**src/rtl/commu_m_regbank.sv**
```systemverilog
// fx-bus register bank for a comm module: cfg regs with update strobes, dbg regs,
// sticky W1C event status with mask/irq, and bus-activity counters.
module commu_m_regbank #(
    parameter int              DW      = 8,
    parameter int              N_CFG   = 4,
    parameter int              N_DBG   = 8,
    parameter logic [DW-1:0]   CFG_RST = '0,
    parameter logic [7:0]      VERSION = 8'h21
) (
    input  logic                clk_sys,
    input  logic                rst,
    input  logic                fx_wr,
    input  logic [15:0]         fx_waddr,
    input  logic [DW-1:0]       fx_data,
    input  logic                fx_rd,
    input  logic [15:0]         fx_raddr,
    output logic [DW-1:0]       fx_q,
    output logic                fx_q_vld,
    input  logic [5:0]          mod_id,
    output logic [N_CFG*DW-1:0] cfg_q,
    output logic [N_CFG-1:0]    cfg_upd,
    input  logic [DW-1:0]       evt_in,
    output logic                irq
);

    localparam logic [7:0] OFF_MOD_ID  = 8'h00;
    localparam logic [7:0] OFF_VERSION = 8'h01;
    localparam logic [7:0] OFF_EVT_STS = 8'hC0;
    localparam logic [7:0] OFF_EVT_MSK = 8'hC1;
    localparam logic [7:0] OFF_WR_CNT  = 8'hC2;
    localparam logic [7:0] OFF_RD_CNT  = 8'hC3;

    localparam logic [15:0] VERSION_X = {8'h00, VERSION};

    logic [DW-1:0] cfg_r [N_CFG];
    logic [DW-1:0] dbg_r [N_DBG];
    logic [DW-1:0] evt_sts;
    logic [DW-1:0] evt_msk;
    logic [DW-1:0] wr_cnt;
    logic [DW-1:0] rd_cnt;
    logic [DW-1:0] rd_data;
    logic [DW-1:0] sts_clr;
    logic [15:0]   mod_id_x;
    logic [7:0]    woff;
    logic [7:0]    roff;
    logic          wsel;
    logic          rsel;

    assign wsel     = fx_wr && (fx_waddr[13:8] == mod_id);
    assign rsel     = fx_rd && (fx_raddr[13:8] == mod_id);
    assign woff     = fx_waddr[7:0];
    assign roff     = fx_raddr[7:0];
    assign mod_id_x = {10'b0, mod_id};
    assign sts_clr  = (wsel && woff == OFF_EVT_STS) ? fx_data : '0;

    function automatic logic [DW-1:0] dbg_rst_val(input int idx);
        logic [15:0] v;
        v = 16'(16'h0080 + idx);
        return v[DW-1:0];
    endfunction

    // NOTE: cfg/dbg are flop arrays with defined reset values, so unlike a RAM they are reset here.
    always_ff @(posedge clk_sys or posedge rst) begin
        if (rst) begin
            for (int i = 0; i < N_CFG; i++) cfg_r[i] <= CFG_RST;
            for (int i = 0; i < N_DBG; i++) dbg_r[i] <= dbg_rst_val(i);
            cfg_upd <= '0;
        end else begin
            // NOTE: non-blocking assignments keep every register sampling pre-edge values.
            cfg_upd <= '0;
            for (int i = 0; i < N_CFG; i++) begin
                if (wsel && woff == 8'(64 + i)) begin
                    cfg_r[i]   <= fx_data;
                    cfg_upd[i] <= 1'b1;
                end
            end
            for (int i = 0; i < N_DBG; i++) begin
                if (wsel && woff == 8'(128 + i)) dbg_r[i] <= fx_data;
            end
        end
    end

    // Set beats clear: evt_in is OR'd in after the W1C mask is applied.
    always_ff @(posedge clk_sys or posedge rst) begin
        if (rst) begin
            evt_sts <= '0;
            evt_msk <= '0;
            irq     <= 1'b0;
            wr_cnt  <= '0;
            rd_cnt  <= '0;
        end else begin
            evt_sts <= (evt_sts & ~sts_clr) | evt_in;
            irq     <= |(evt_sts & evt_msk);
            if (wsel && woff == OFF_EVT_MSK) evt_msk <= fx_data;
            if (wsel) wr_cnt <= wr_cnt + DW'(1);
            if (rsel) rd_cnt <= rd_cnt + DW'(1);
        end
    end

    always_comb begin
        // NOTE: default assignment first so no path through the mux infers a latch.
        rd_data = '0;
        case (roff)
            OFF_MOD_ID:  rd_data = mod_id_x[DW-1:0];
            OFF_VERSION: rd_data = VERSION_X[DW-1:0];
            OFF_EVT_STS: rd_data = evt_sts;
            OFF_EVT_MSK: rd_data = evt_msk;
            OFF_WR_CNT:  rd_data = wr_cnt;
            OFF_RD_CNT:  rd_data = rd_cnt;
            default:     rd_data = '0;
        endcase
        for (int i = 0; i < N_CFG; i++) begin
            if (roff == 8'(64 + i)) rd_data = cfg_r[i];
        end
        for (int i = 0; i < N_DBG; i++) begin
            if (roff == 8'(128 + i)) rd_data = dbg_r[i];
        end
    end

    // Read data is captured from pre-write state, so same-cycle read/write returns the old value.
    always_ff @(posedge clk_sys or posedge rst) begin
        if (rst) begin
            fx_q     <= '0;
            fx_q_vld <= 1'b0;
        end else begin
            fx_q     <= rsel ? rd_data : '0;
            fx_q_vld <= rsel;
        end
    end

    always_comb begin
        cfg_q = '0;
        for (int i = 0; i < N_CFG; i++) cfg_q[i*DW +: DW] = cfg_r[i];
    end

endmodule
```
**config.mk**
```make
export PLATFORM = ihp-sg13g2
export DESIGN_NAME = commu_m_regbank
export DESIGN_NICKNAME = d
export VERILOG_FILES = /design/src/rtl/commu_m_regbank.sv
export SDC_FILE = /design/constraint.sdc
export NUM_CORES = 1
export LEC_CHECK = 0
export BUFFER_PORTS_ARGS = -buffer_cell sg13g2_buf_2
export CORE_ASPECT_RATIO = 0.7
export CORE_UTILIZATION = 62
export CTS_CLUSTER_SIZE = 6
export DETAILED_ROUTE_END_ITERATION = 12
export MAX_ROUTING_LAYER = Metal4
export PLACE_DENSITY_LB_ADDON = 0.15
export SKIP_CTS_REPAIR_TIMING = 1
export SLEW_MARGIN = 20
export SYNTH_ARGS = -nofsm -noshare
export SYNTH_HDL_FRONTEND = slang
export SYNTH_SLANG_ARGS = --single-unit
export TNS_END_PERCENT = 20
```
**constraint.sdc**
```tcl
create_clock -name clk_sys -period 6.8 [get_ports clk_sys]
set_clock_uncertainty 0.2 [all_clocks]
set_input_delay 0.68 -clock clk_sys [delete_from_list [all_inputs] [get_ports clk_sys]]
set_output_delay 0.68 -clock clk_sys [all_outputs]
set_load 0.05 [all_outputs]
```
== After elaboration in Yosys (flattened, before gate mapping) ==
Index checks and enable logic that the tools add are counted.

* Input bits: 58
* Logic and storage cells: 96
* Register bits after elaboration: 142

* Bitwise logic cells: 4
* Reductions and logical operators: 18
* $add $sub $neg: 2
* Multiplexer cells: 19
* Equal/unequal tests: 33

{| class="wikitable"
|+ Operator list
! operator !! number
|-
| == test 8 bit, second input constant || 22
|-
| two-way mux 8 bit || 14
|-
| == test 8 x 7 -> 1 bit, second input constant || 8
|-
| one-hot mux 8 bit (6 select lines) || 1
|-
| adder 8 x 1 -> 8 bit, second input constant || 2
|-
| AND 8 bit || 2
|-
| logical AND 1 bit || 16
|-
| == test 6 bit || 2
|-
| == test 8 x 1 -> 1 bit, second input constant || 1
|-
| logical NOT 8 bit || 1
|-
| inverter 8 bit || 1
|-
| bitwise OR 8 bit || 1
|-
| OR reduction 8 bit || 1
|-
| two-way mux 1 bit || 4
|}

== Logic depth before layout (Yosys ltp) ==
Gate-level depths: netlist (run 1).

* Depth in word-level cells: 15
* Gate-level depth with buffers: 8
* Mapped depth without buffers: 6

== Worst setup path after synthesis (run 1) ==
No wires, ideal clock.

* Kind: input to register
* Start point: input mod_id[5]
* End point: register dbg_r[56] (netlist name)
* Path buffers: 2
* Arrival time: 1.638 ns
* Cell stages on the path: 7
* Required time: 6.478 ns
* Path slack: 4.840 ns
* Cell sequence: xnor2_1 > and4_1 > and4_1 > buf_8 > and3_1 > buf_4 > mux2_1

* Cells in the longest elaborated chain, start to end: 3

{| class="wikitable"
|+ Ends and longest elaborated chain
! what !! line !! source
|-
| start: declaration || 19 || <nowiki>input logic [5:0] mod_id,</nowiki>
|-
| == test 6 bit || 49 || <nowiki>assign wsel = fx_wr && (fx_waddr[13:8] == mod_id);</nowiki>
|-
| logical AND 1 bit || 49 ||
|-
| logical AND 1 bit || 78 || <nowiki>if (wsel && woff == 8'(128 + i)) dbg_r[i] <= fx_data;</nowiki>
|-
| end signal: indexed assignment || 78 ||
|-
| end: declaration || 36 || <nowiki>logic [DW-1:0] dbg_r [N_DBG];</nowiki>
|}

Every way passes these cells.
A chain may end at the register's enable or synchronous reset.

== Final worst setup path (run 1) ==
* Start point: input mod_id[5]
* End point: register dbg_r[0] (netlist name)

The elaborated chain is that of the path after synthesis.

==> results of run 1 <==
==> state kept, by name, summed over array words and instances (netlist names) <==
| register | flops |
|---|---|
| cfg_q | 32 |
| cfg_upd | 4 |
| dbg_r | 64 |
| evt_msk | 8 |
| evt_sts | 8 |
| fx_q | 8 |
| fx_q_vld | 1 |
| irq | 1 |
| rd_cnt | 8 |
| wr_cnt | 8 |
==> cell type report <==
| cell class | instances | area [sq um] |
|---|---|---|
| clock inverter | 14 | 76.20 |
| fill | 769 | 4834 |
| inverter | 23 | 125.2 |
| sequential | 142 | 6956 |
| multi-input combinational | 386 | 5253 |
| clock buffer | 49 | 1504 |
| timing repair buffer | 151 | 1276 |
==> synthesized netlist by cell type (13+ instances only) <==
cell type / instances / area (sq um)
a21oi_1: 18 / 163.3
a22oi_1: 18 / 195.3
buf_1: 29 / 210.5
dfrbpq_1: 142 / 6956
inv_1: 23 / 125.2
mux2_1: 123 / 2232
mux4_1: 13 / 495.3
nand2_1: 28 / 203.2
nand3_1: 22 / 199.6
nand4_1: 17 / 185.1
nor2_1: 31 / 225.0
nor2b_1: 15 / 136.1
xnor2_1: 15 / 217.7
xor2_1: 13 / 188.7
==> logic make-up (layout without fill, tap and decap cells) <==
group           count (synthesis)  in the layout
mux                           136            136
flops                         142            142
xor+xnor                       28             28
buf+inv                        70            237
simple gates                  166            166
compound gates                 56             56
==> metal layers <==
| layer | track usage | wire (um) | vias up |
|---|---|---|---|
| Metal1 | - | - | 2581 |
| Metal2 | 0.2919 | 14430 | 2651 |
| Metal3 | 0.2046 | 13560 | 183 |
| Metal4 | 0.007147 | 1219 | 0 |
| Metal5 | - | 0 | - |
==> metrics by stage <==
step / utilization / worst slack [ns]
after CTS: 0.7586 / 4.207
after global routing: 0.7586 / 4.114
after detailed placement: 0.6797 / 3.839
after floorplan: - / 3.290
after global placement: 0.6797 / 3.951
final: 0.7586 / 4.161
==> critical path: cells and delay by family <==
| family | cells | cell delay [ns] |
|---|---|---|
| simple gates | 3 | 1.43 |
| xor+xnor | 1 | 0.17 |
| buf+inv | 1 | 0.09 |
| mux | 1 | 0.31 |
==> final timing paths <==
path                        endpoint
hold reg to reg            wr_cnt[7]
max in group asynchronous  dbg_r[43]
hold / removal             wr_cnt[7]
min in group asynchronous  dbg_r[20]
setup reg to reg           rd_cnt[7]
setup / recovery            dbg_r[0]
==> power by group through the flow <==
stage                     registers [mW]  clock network (mW)  logic (mW)
after CTS                           1.14                1.01      0.0815
after global placement              1.15                   0      0.0788
after detailed placement            1.15                   0      0.0809
after global routing                1.14                1.05      0.0887
final                               1.14                1.01      0.0830
after floorplan                     1.15                   0      0.0481
==> results.toml, run 1 <==
[hold_path]
whs_path_depth = 1
hold_path_class = "reg2reg"
min_from = "wr_cnt[7]"

[worst_setup_path]
critPathMaxStageDelay_ns = 0.92
crit_required_ns = 6.84
criticalPathCategory = "in2reg"
worstReg2RegStart = "rd_cnt[1]"
crit_chain = "buf_2 -> xnor2_1 -> and4_1 -> and4_1 -> nand4_1 -> mux2_1"
worstRegToRegCells = 3
r2r_slack_ns = 5.46
worstSetupStartpointType = "primary input"
path_max_fanout = 8
crit_slowest_cell = "nand4_1"
cp-startpoint = "mod_id[5]"
crit_top_cell = "and4_1"
cp.arrival_ns = 2.68
end_kind = "register"

[place]
portBuffers = 99
gp_routability_congestion = 0.6278
dpl-instance-area_sq_um = 13610
placed_cells = 702
hpwl_um = 21350

[clock_network]
clk_path_buf_depth = 3
clk-insertion-delay-late_ns = 0.38
cts_sinks = 142
h-tree-depth = 5
cts_root_buffer = "buf_8"
path_clk_slew_ns = 0.03
numCtsBuffers = 49
cts_tree = "built"

[routing]
vias = 5415
drt_pre_antenna_iters = 5
wirelength_um = 29200
vias_per_cell = 7.078
drtIter0Drc = 335
post_drt_wl_per_cell_um = 38.17
ant_nets = 0
drcViolationCount = 0

[sta]
finalMaxSlewViolations = 0
tns_ns = 0
rsz0062_at_grt = "no"
fmax_mhz = 378.9
min_period_ns = 2.639
hold_ws_ns = 0.09253
hold_viol = 0
finalSetupViolations = 0
drv_fanout = 1
slew-limit-headroom = 0.5589
period_share = 0.3881
tightest_slew_ns = 1.106

[yosys]
synth_comb_area_leader = "multiplexers"
yosys_warnings = 1
synthFlopType = "dfrbpq_1"
avgSynthCellArea_sq_um = 21.34
synth_compound_area_frac = 0.04531
synth_seq_cells = 142
seq_area_frac_synth = 0.5452
synthSimpleGateAreaFrac = 0.1207
syn-num-nets = 656
synth_cell_types = 30
synthMuxAreaShare = 0.2137
syn_inst = 598
synth_xor_area_frac = 0.03185
syn-cell-area_sq_um = 12760

[grt]
antenna_found_initial = 0
grt_pass1_vias = 5737
grt_usage = 0.1711
grt_max_degree = 17
grt_pass1_wl_um = 44060
grt_overflow_total = 0

[pwr]
seq_power_share = 0.511
power.leakage_nw = 425.6
power_mw = 2.234
power_frac_clock = 0.452
power.density_nw_per_um2 = 147.0
vdd_ir_drop_max_mv = 5.958
switching_share = 0.1628
internal_power_mw = 1.869
switchingPower_mw = 0.3637
pwr-share-comb = 0.037

[floorplan]
die-area_sq_um = 32010
die_y_um = 155.0
core_area_sq_um = 20020
die_w_um = 206.5
io_pins = 104
rows = 31
start_util = 0.6373
nWellTaps = 0

[final_layout]
drive_above_1_share = 0.1961
final_common_cell = "dfrbpq_1"
diodes = 0
fin_cells = 765
final_cell_mix = "142 x dfrbpq_1, 123 x mux2_1, 99 x buf_2, 52 x buf_1, 37 x inv_1"
syn2layout_area_growth_pct = 19.04
nNetsFinal = 811
design_area_sq_um = 15190

[status]
violations = "fanout limit"
run_status = "complete, but fails checks"

[job]
cap_violations = 0
(Power assumes the default switching activity.)
==> inputs of run 2 (changes only) <==
--- a/config.mk
+++ b/config.mk
@@ -7,7 +7,7 @@
 export LEC_CHECK = 0
 export BUFFER_PORTS_ARGS = -buffer_cell sg13g2_buf_2
 export CORE_ASPECT_RATIO = 0.7
-export CORE_UTILIZATION = 62
+export CORE_UTILIZATION = 52
 export CTS_CLUSTER_SIZE = 6
 export DETAILED_ROUTE_END_ITERATION = 12
 export MAX_ROUTING_LAYER = Metal4
==> constraint.sdc (replaced) <==
create_clock -name clk_sys -period 2.2 [get_ports clk_sys]
set_clock_uncertainty 0.2 [all_clocks]
set_input_delay 0.22 -clock clk_sys [delete_from_list [all_inputs] [get_ports clk_sys]]
set_output_delay 0.22 -clock clk_sys [all_outputs]
set_load 0.05 [all_outputs]
==> run 2 against run 1 <==
The run still ends with fanout limit unresolved. Largest power group unchanged. Combinational power increased to 3.4 times the previous value. Worst hold slack got worse by 0.090 ns. Global-route usage decreased by 2.7 points. Critical endpoint is now evt_sts[6]. Non-clock buffer count increased by 46. Critical path type unchanged. Sequential power increased to 3.1 times the previous value. Core utilization decreased by 9.9 points. Sequential share of layout area decreased by 1.9 points. Final cell count increased by 6.0%. First-iteration DRC count decreased by 24%.
==> results.toml, run 2 (synthesized netlist as in run 1, its figures left out) <==
[final_layout]
regArea_sq_um = 6956
final_cell_mix = "142 x dfrbpq_1, 123 x mux2_1, 113 x buf_2, 53 x buf_1, 36 x inv_1"
diodes = 0
fill_cells = 1111
top_register = "dbg_r"
largest_reg_flops = 64
drive_above_1_share = 0.2047
nNetsFinal = 857
final_common_cell = "dfrbpq_1"
syn2layout_area_growth_pct = 24.06
design_area_sq_um = 15830
multi_input_area_sq_um = 5253

[pwr]
internal_power_mw = 5.799
power.leakage_nw = 630.5
power.density_nw_per_um2 = 437.5
switching_share = 0.1626
switchingPower_mw = 1.126
power_frac_clock = 0.450
pwr-share-comb = 0.041
seq_power_share = 0.509
vdd_ir_drop_max_mv = 12.49

[routing]
drtIter0Drc = 254
vias_per_cell = 6.600
drt_pre_antenna_iters = 4
vias = 5353
wirelength_um = 29680
ant_nets = 0
post_drt_wl_per_cell_um = 36.59
drcViolationCount = 0

[grt]
grt_usage = 0.1445
grt_pass1_vias = 5744
grt_overflow_total = 0
grt_max_degree = 17
grt_pass1_wl_um = 43780
antenna_found_initial = 0

[sta]
tightest_slew_ns = 0.5537
tns_ns = 0
finalMaxSlewViolations = 0
hold_viol = 0
drv_fanout = 1
finalSetupViolations = 0
slew-limit-headroom = 0.7792
period_share = 0.9145
fmax_mhz = 497.1
min_period_ns = 2.012
rsz0062_at_grt = "no"

[worst_setup_path]
crit_slowest_cell = "dlygate4sd3_1"
path_max_fanout = 8
worstReg2RegStart = "wr_cnt[0]"
crit_chain = "dlygate4sd3_1 -> buf_2 -> nor2_1 -> and4_1 -> and4_1 -> nand2_1 -> a21o_1 -> dlygate4sd3_1"
cp-startpoint = "fx_waddr[1]"
crit_family = "buffers and inverters"
criticalPathCategory = "in2reg"
cp.arrival_ns = 2.06
crit_required_ns = 2.25
end_kind = "register"
worstSetupStartpointType = "primary input"
critPathBufInv = 3
critPathMaxStageDelay_ns = 0.38

[clock_network]
path_clk_slew_ns = 0.03
h-tree-depth = 5
numCtsBuffers = 49
clk-insertion-delay-late_ns = 0.37
clk_path_buf_depth = 3
cts_tree = "built"
cts_sinks = 142
cts_root_buffer = "buf_8"

[status]
violations = "fanout limit"
run_status = "complete, but fails checks"

[place]
portBuffers = 99
dpl-instance-area_sq_um = 13760
hpwl_um = 21910
gp_routability_congestion = 0.6286

[floorplan]
die_y_um = 166.1
die-area_sq_um = 36910
start_util = 0.5318
io_pins = 104
die_w_um = 222.2
core_area_sq_um = 24000
nWellTaps = 0
rows = 34

[job]
cap_violations = 0

[hold_path]
min_from = "mod_id[4]"
hold_path_class = "in2reg"
run 2: cell types whose count changed in the layout (fill, tap and decap cells not counted), sizes merged:
cell         previous run  this run
buf                   200       216
dlygate4sd3             0        30
run 2: cell type report:
class | count | share of cell area
timing repair buffer | 197 | 0.1209
clock buffer | 49 | 0.09501
inverter | 23 | 0.008023
clock inverter | 14 | 0.004814
sequential | 142 | 0.4394
multi-input combinational | 386 | 0.3318
run 2: path summary, 6_finish.rpt:
kind / cells past startpoint / slack, ns / end
setup reg to reg: 4 / 0.97 / wr_cnt[7]
setup / recovery: 8 / 0.19 / evt_sts[6]
hold reg to reg: 1 / 0.09 / rd_cnt[3]
min in group asynchronous: 3 / 0.10 / dbg_r[39]
hold / removal: 5 / 0.003 / fx_q[4]
max in group asynchronous: 5 / 1.18 / cfg_q[14]
run 2: power groups by stage:
stage	clock (mW)	sequential, mW	combinational [mW]
floorplan	0	3.55	0.149
global placement	0	3.55	0.249
detailed placement	0	3.55	0.255
CTS	3.11	3.52	0.257
global route	3.24	3.53	0.303
finish	3.12	3.52	0.283
run 2: routing by layer:
metal | routed length [um] | track usage | part of all wire
Metal5 | 0 | - | 0
Metal4 | 1057 | 0.001628 | 0.036
Metal3 | 14180 | 0.1812 | 0.48
Metal2 | 14440 | 0.2418 | 0.49
run 2: metrics by stage:
stage          setup WS [ns]  hold slack [ns]  std cells  power (mW)  utilization
3_3_place_gp          0.3372          0.08378        718       3.801       0.5734
2_1_floorplan         0.3346          0.05693        598       3.700            -
6_report              0.1882         0.002900        811       6.926       0.6597
5_1_grt              0.09017         0.001779        811       7.073       0.6597
4_1_cts               0.6532          -0.2134        781       6.894       0.6393
3_5_place_dp          0.2950          0.08336        718       3.807       0.5734
run 2: worst min-delay path, stage by stage:
cell and delay (ns):
buf_2 0.09, nand4_1 0.05, o21ai_1 0.06, inv_1 0.04
a21oi_1 0.07
==> inputs of run 3 (changes only) <==
--- a/config.mk
+++ b/config.mk
@@ -10,6 +10,7 @@
 export CORE_UTILIZATION = 52
 export CTS_CLUSTER_SIZE = 6
 export DETAILED_ROUTE_END_ITERATION = 12
+export GPL_ROUTABILITY_DRIVEN = 0
 export MAX_ROUTING_LAYER = Metal4
 export PLACE_DENSITY_LB_ADDON = 0.15
 export SKIP_CTS_REPAIR_TIMING = 1
==> constraint.sdc (replaced) <==
create_clock -name clk_sys -period 2.2 [get_ports clk_sys]
set_clock_uncertainty 0.2 [all_clocks]
set_input_delay 0.11 -clock clk_sys [delete_from_list [all_inputs] [get_ports clk_sys]]
set_output_delay 0.11 -clock clk_sys [all_outputs]
set_load 0.05 [all_outputs]
==> run 3 against run 2 <==
The flow finishes with violations (hold timing, fanout limit). First-iteration DRC count up 31%. Critical endpoint is now evt_sts[5]. Highest routed layer unchanged. Die area did not move. Worst hold slack got worse by 0.017 ns. Fmax up 7.6%.
==> results.toml, run 3 (synthesized netlist as in run 1, its figures left out) <==
[status]
run_status = "complete, but fails checks"
violations = "hold timing, fanout limit"

[final_layout]
top_register = "dbg_r"
nNetsFinal = 864
regArea_sq_um = 6956
multi_input_area_sq_um = 5253
diodes = 0
final_common_cell = "dfrbpq_1"
largest_reg_flops = 64
syn2layout_area_growth_pct = 24.80
final_cell_mix = "142 x dfrbpq_1, 123 x mux2_1, 106 x buf_2, 61 x buf_1, 37 x dlygate4sd3_1"
fill_cells = 1071
drive_above_1_share = 0.1932

[routing]
drt_pre_antenna_iters = 4
wirelength_um = 30130
ant_nets = 0
drtIter0Drc = 333
metal4_length_um = 842
drcViolationCount = 0
wl_metal3_um = 14150
post_drt_wl_per_cell_um = 36.83
wl_metal2_um = 15140
vias_per_cell = 6.724
vias = 5500

[grt]
grt_max_degree = 17
grt_usage = 0.1466
grt_pass1_vias = 5748
grt_pass1_wl_um = 44450
grt_overflow_total = 0
antenna_found_initial = 0

[floorplan]
die_w_um = 222.2
die-area_sq_um = 36910
start_util = 0.5318
io_pins = 104
core_area_sq_um = 24000
die_y_um = 166.1
nWellTaps = 0
rows = 34

[clock_network]
h-tree-depth = 5
clk_path_buf_depth = 3
cts_root_buffer = "buf_8"
path_clk_slew_ns = 0.02
clk-insertion-delay-late_ns = 0.37
cts_sinks = 142
cts_tree = "built"
numCtsBuffers = 49

[hold_path]
whs_path_depth = 5
min_from = "fx_waddr[9]"
hold_path_class = "in2reg"
holdPathEnd = "wr_cnt[0]"

[worst_setup_path]
worstRegToRegCells = 4
r2r_slack_ns = 0.97
end_kind = "register"
r2r-end = "wr_cnt[7]"
worstSetupStartpointType = "primary input"
cp.arrival_ns = 1.92
path_max_fanout = 8
worstReg2RegStart = "wr_cnt[0]"
crit_required_ns = 2.25
criticalPathCategory = "in2reg"

[sta]
fmax_mhz = 534.8
min_period_ns = 1.870
tns_ns = 0
setup_ws_ns = 0.3301
hold_ws_ns = -0.01374
drv_fanout = 1
slew-limit-headroom = 0.8037
period_share = 0.8499
finalSetupViolations = 0
finalMaxSlewViolations = 0
tightest_slew_ns = 0.4923
hold_viol = 1
rsz0062_at_grt = "no"

[job]
cap_violations = 0

[pwr]
vdd_ir_drop_max_mv = 7.471
power.density_nw_per_um2 = 435.3
power.leakage_nw = 635.3

[place]
portBuffers = 99
dp_slack_ns = 0.3856
hpwl_um = 21990
## run 3: cell count changes in the layout (fill, tap and decap cells not counted)
cell,change
buf_4,-1
buf_2,-7
dlygate4sd3_1,+7
buf_1,+8
## run 3: how the worst max path moves through the flow
stage	startpoint	to	slack, ns	cells past startpoint
CTS	mod_id[3]	dbg_r[5]	0.74	7
global placement	mod_id[3]	dbg_r[58]	0.40	6
global route	fx_waddr[1]	evt_sts[5]	0.28	8
floorplan	rst	cfg_q[0]	0.44	1
detailed placement	mod_id[3]	dbg_r[6]	0.39	7
finish	fx_waddr[1]	evt_sts[5]	0.33	8
## run 3: critical path, cell delays in order
cell and delay [ns]:
dlygate4sd3_1 0.36, buf_2 0.11, nor2_1 0.18, and4_1 0.20
and4_1 0.34, nand2_1 0.11, a21o_1 0.13, dlygate4sd3_1 0.37
## run 3: metrics by stage
stage | area, sq um | total power [mW] | util | hold WS, ns | instances
finish | 15930 | 6.933 | 0.6636 | -0.01374 | 818
global placement | 13740 | 3.799 | 0.5726 | 0.07175 | 718
global route | 15930 | 7.083 | 0.6636 | 0.003639 | 818
detailed placement | 13740 | 3.806 | 0.5726 | 0.07194 | 718
CTS | 15320 | 6.890 | 0.6384 | -0.3129 | 781
floorplan | 12760 | 3.700 | - | 0.007398 | 598
## run 3: report_power, final
group	total, mW	internal [mW]	switching [mW]
combinational	0.291	0.132	0.160
clock	3.12	2.17	0.943
sequential	3.53	3.50	0.0222
total	6.93	5.81	1.13
## run 3: per-layer routing
layer   share of wire  global-route usage  up-vias
Metal1              -                   -     2690
Metal2           0.50              0.2494     2650
Metal3           0.47              0.1804      160
Metal4          0.028            0.001977        0
Metal5              0                   -        -
## run 3: final cells by class
cell class,instances,share of cell area
Multi-Input combinational cell,386,0.3298
Sequential cell,142,0.4368
Inverter,23,0.007975
Clock buffer,49,0.09445
Timing Repair Buffer,204,0.1261
Clock inverter,14,0.004785
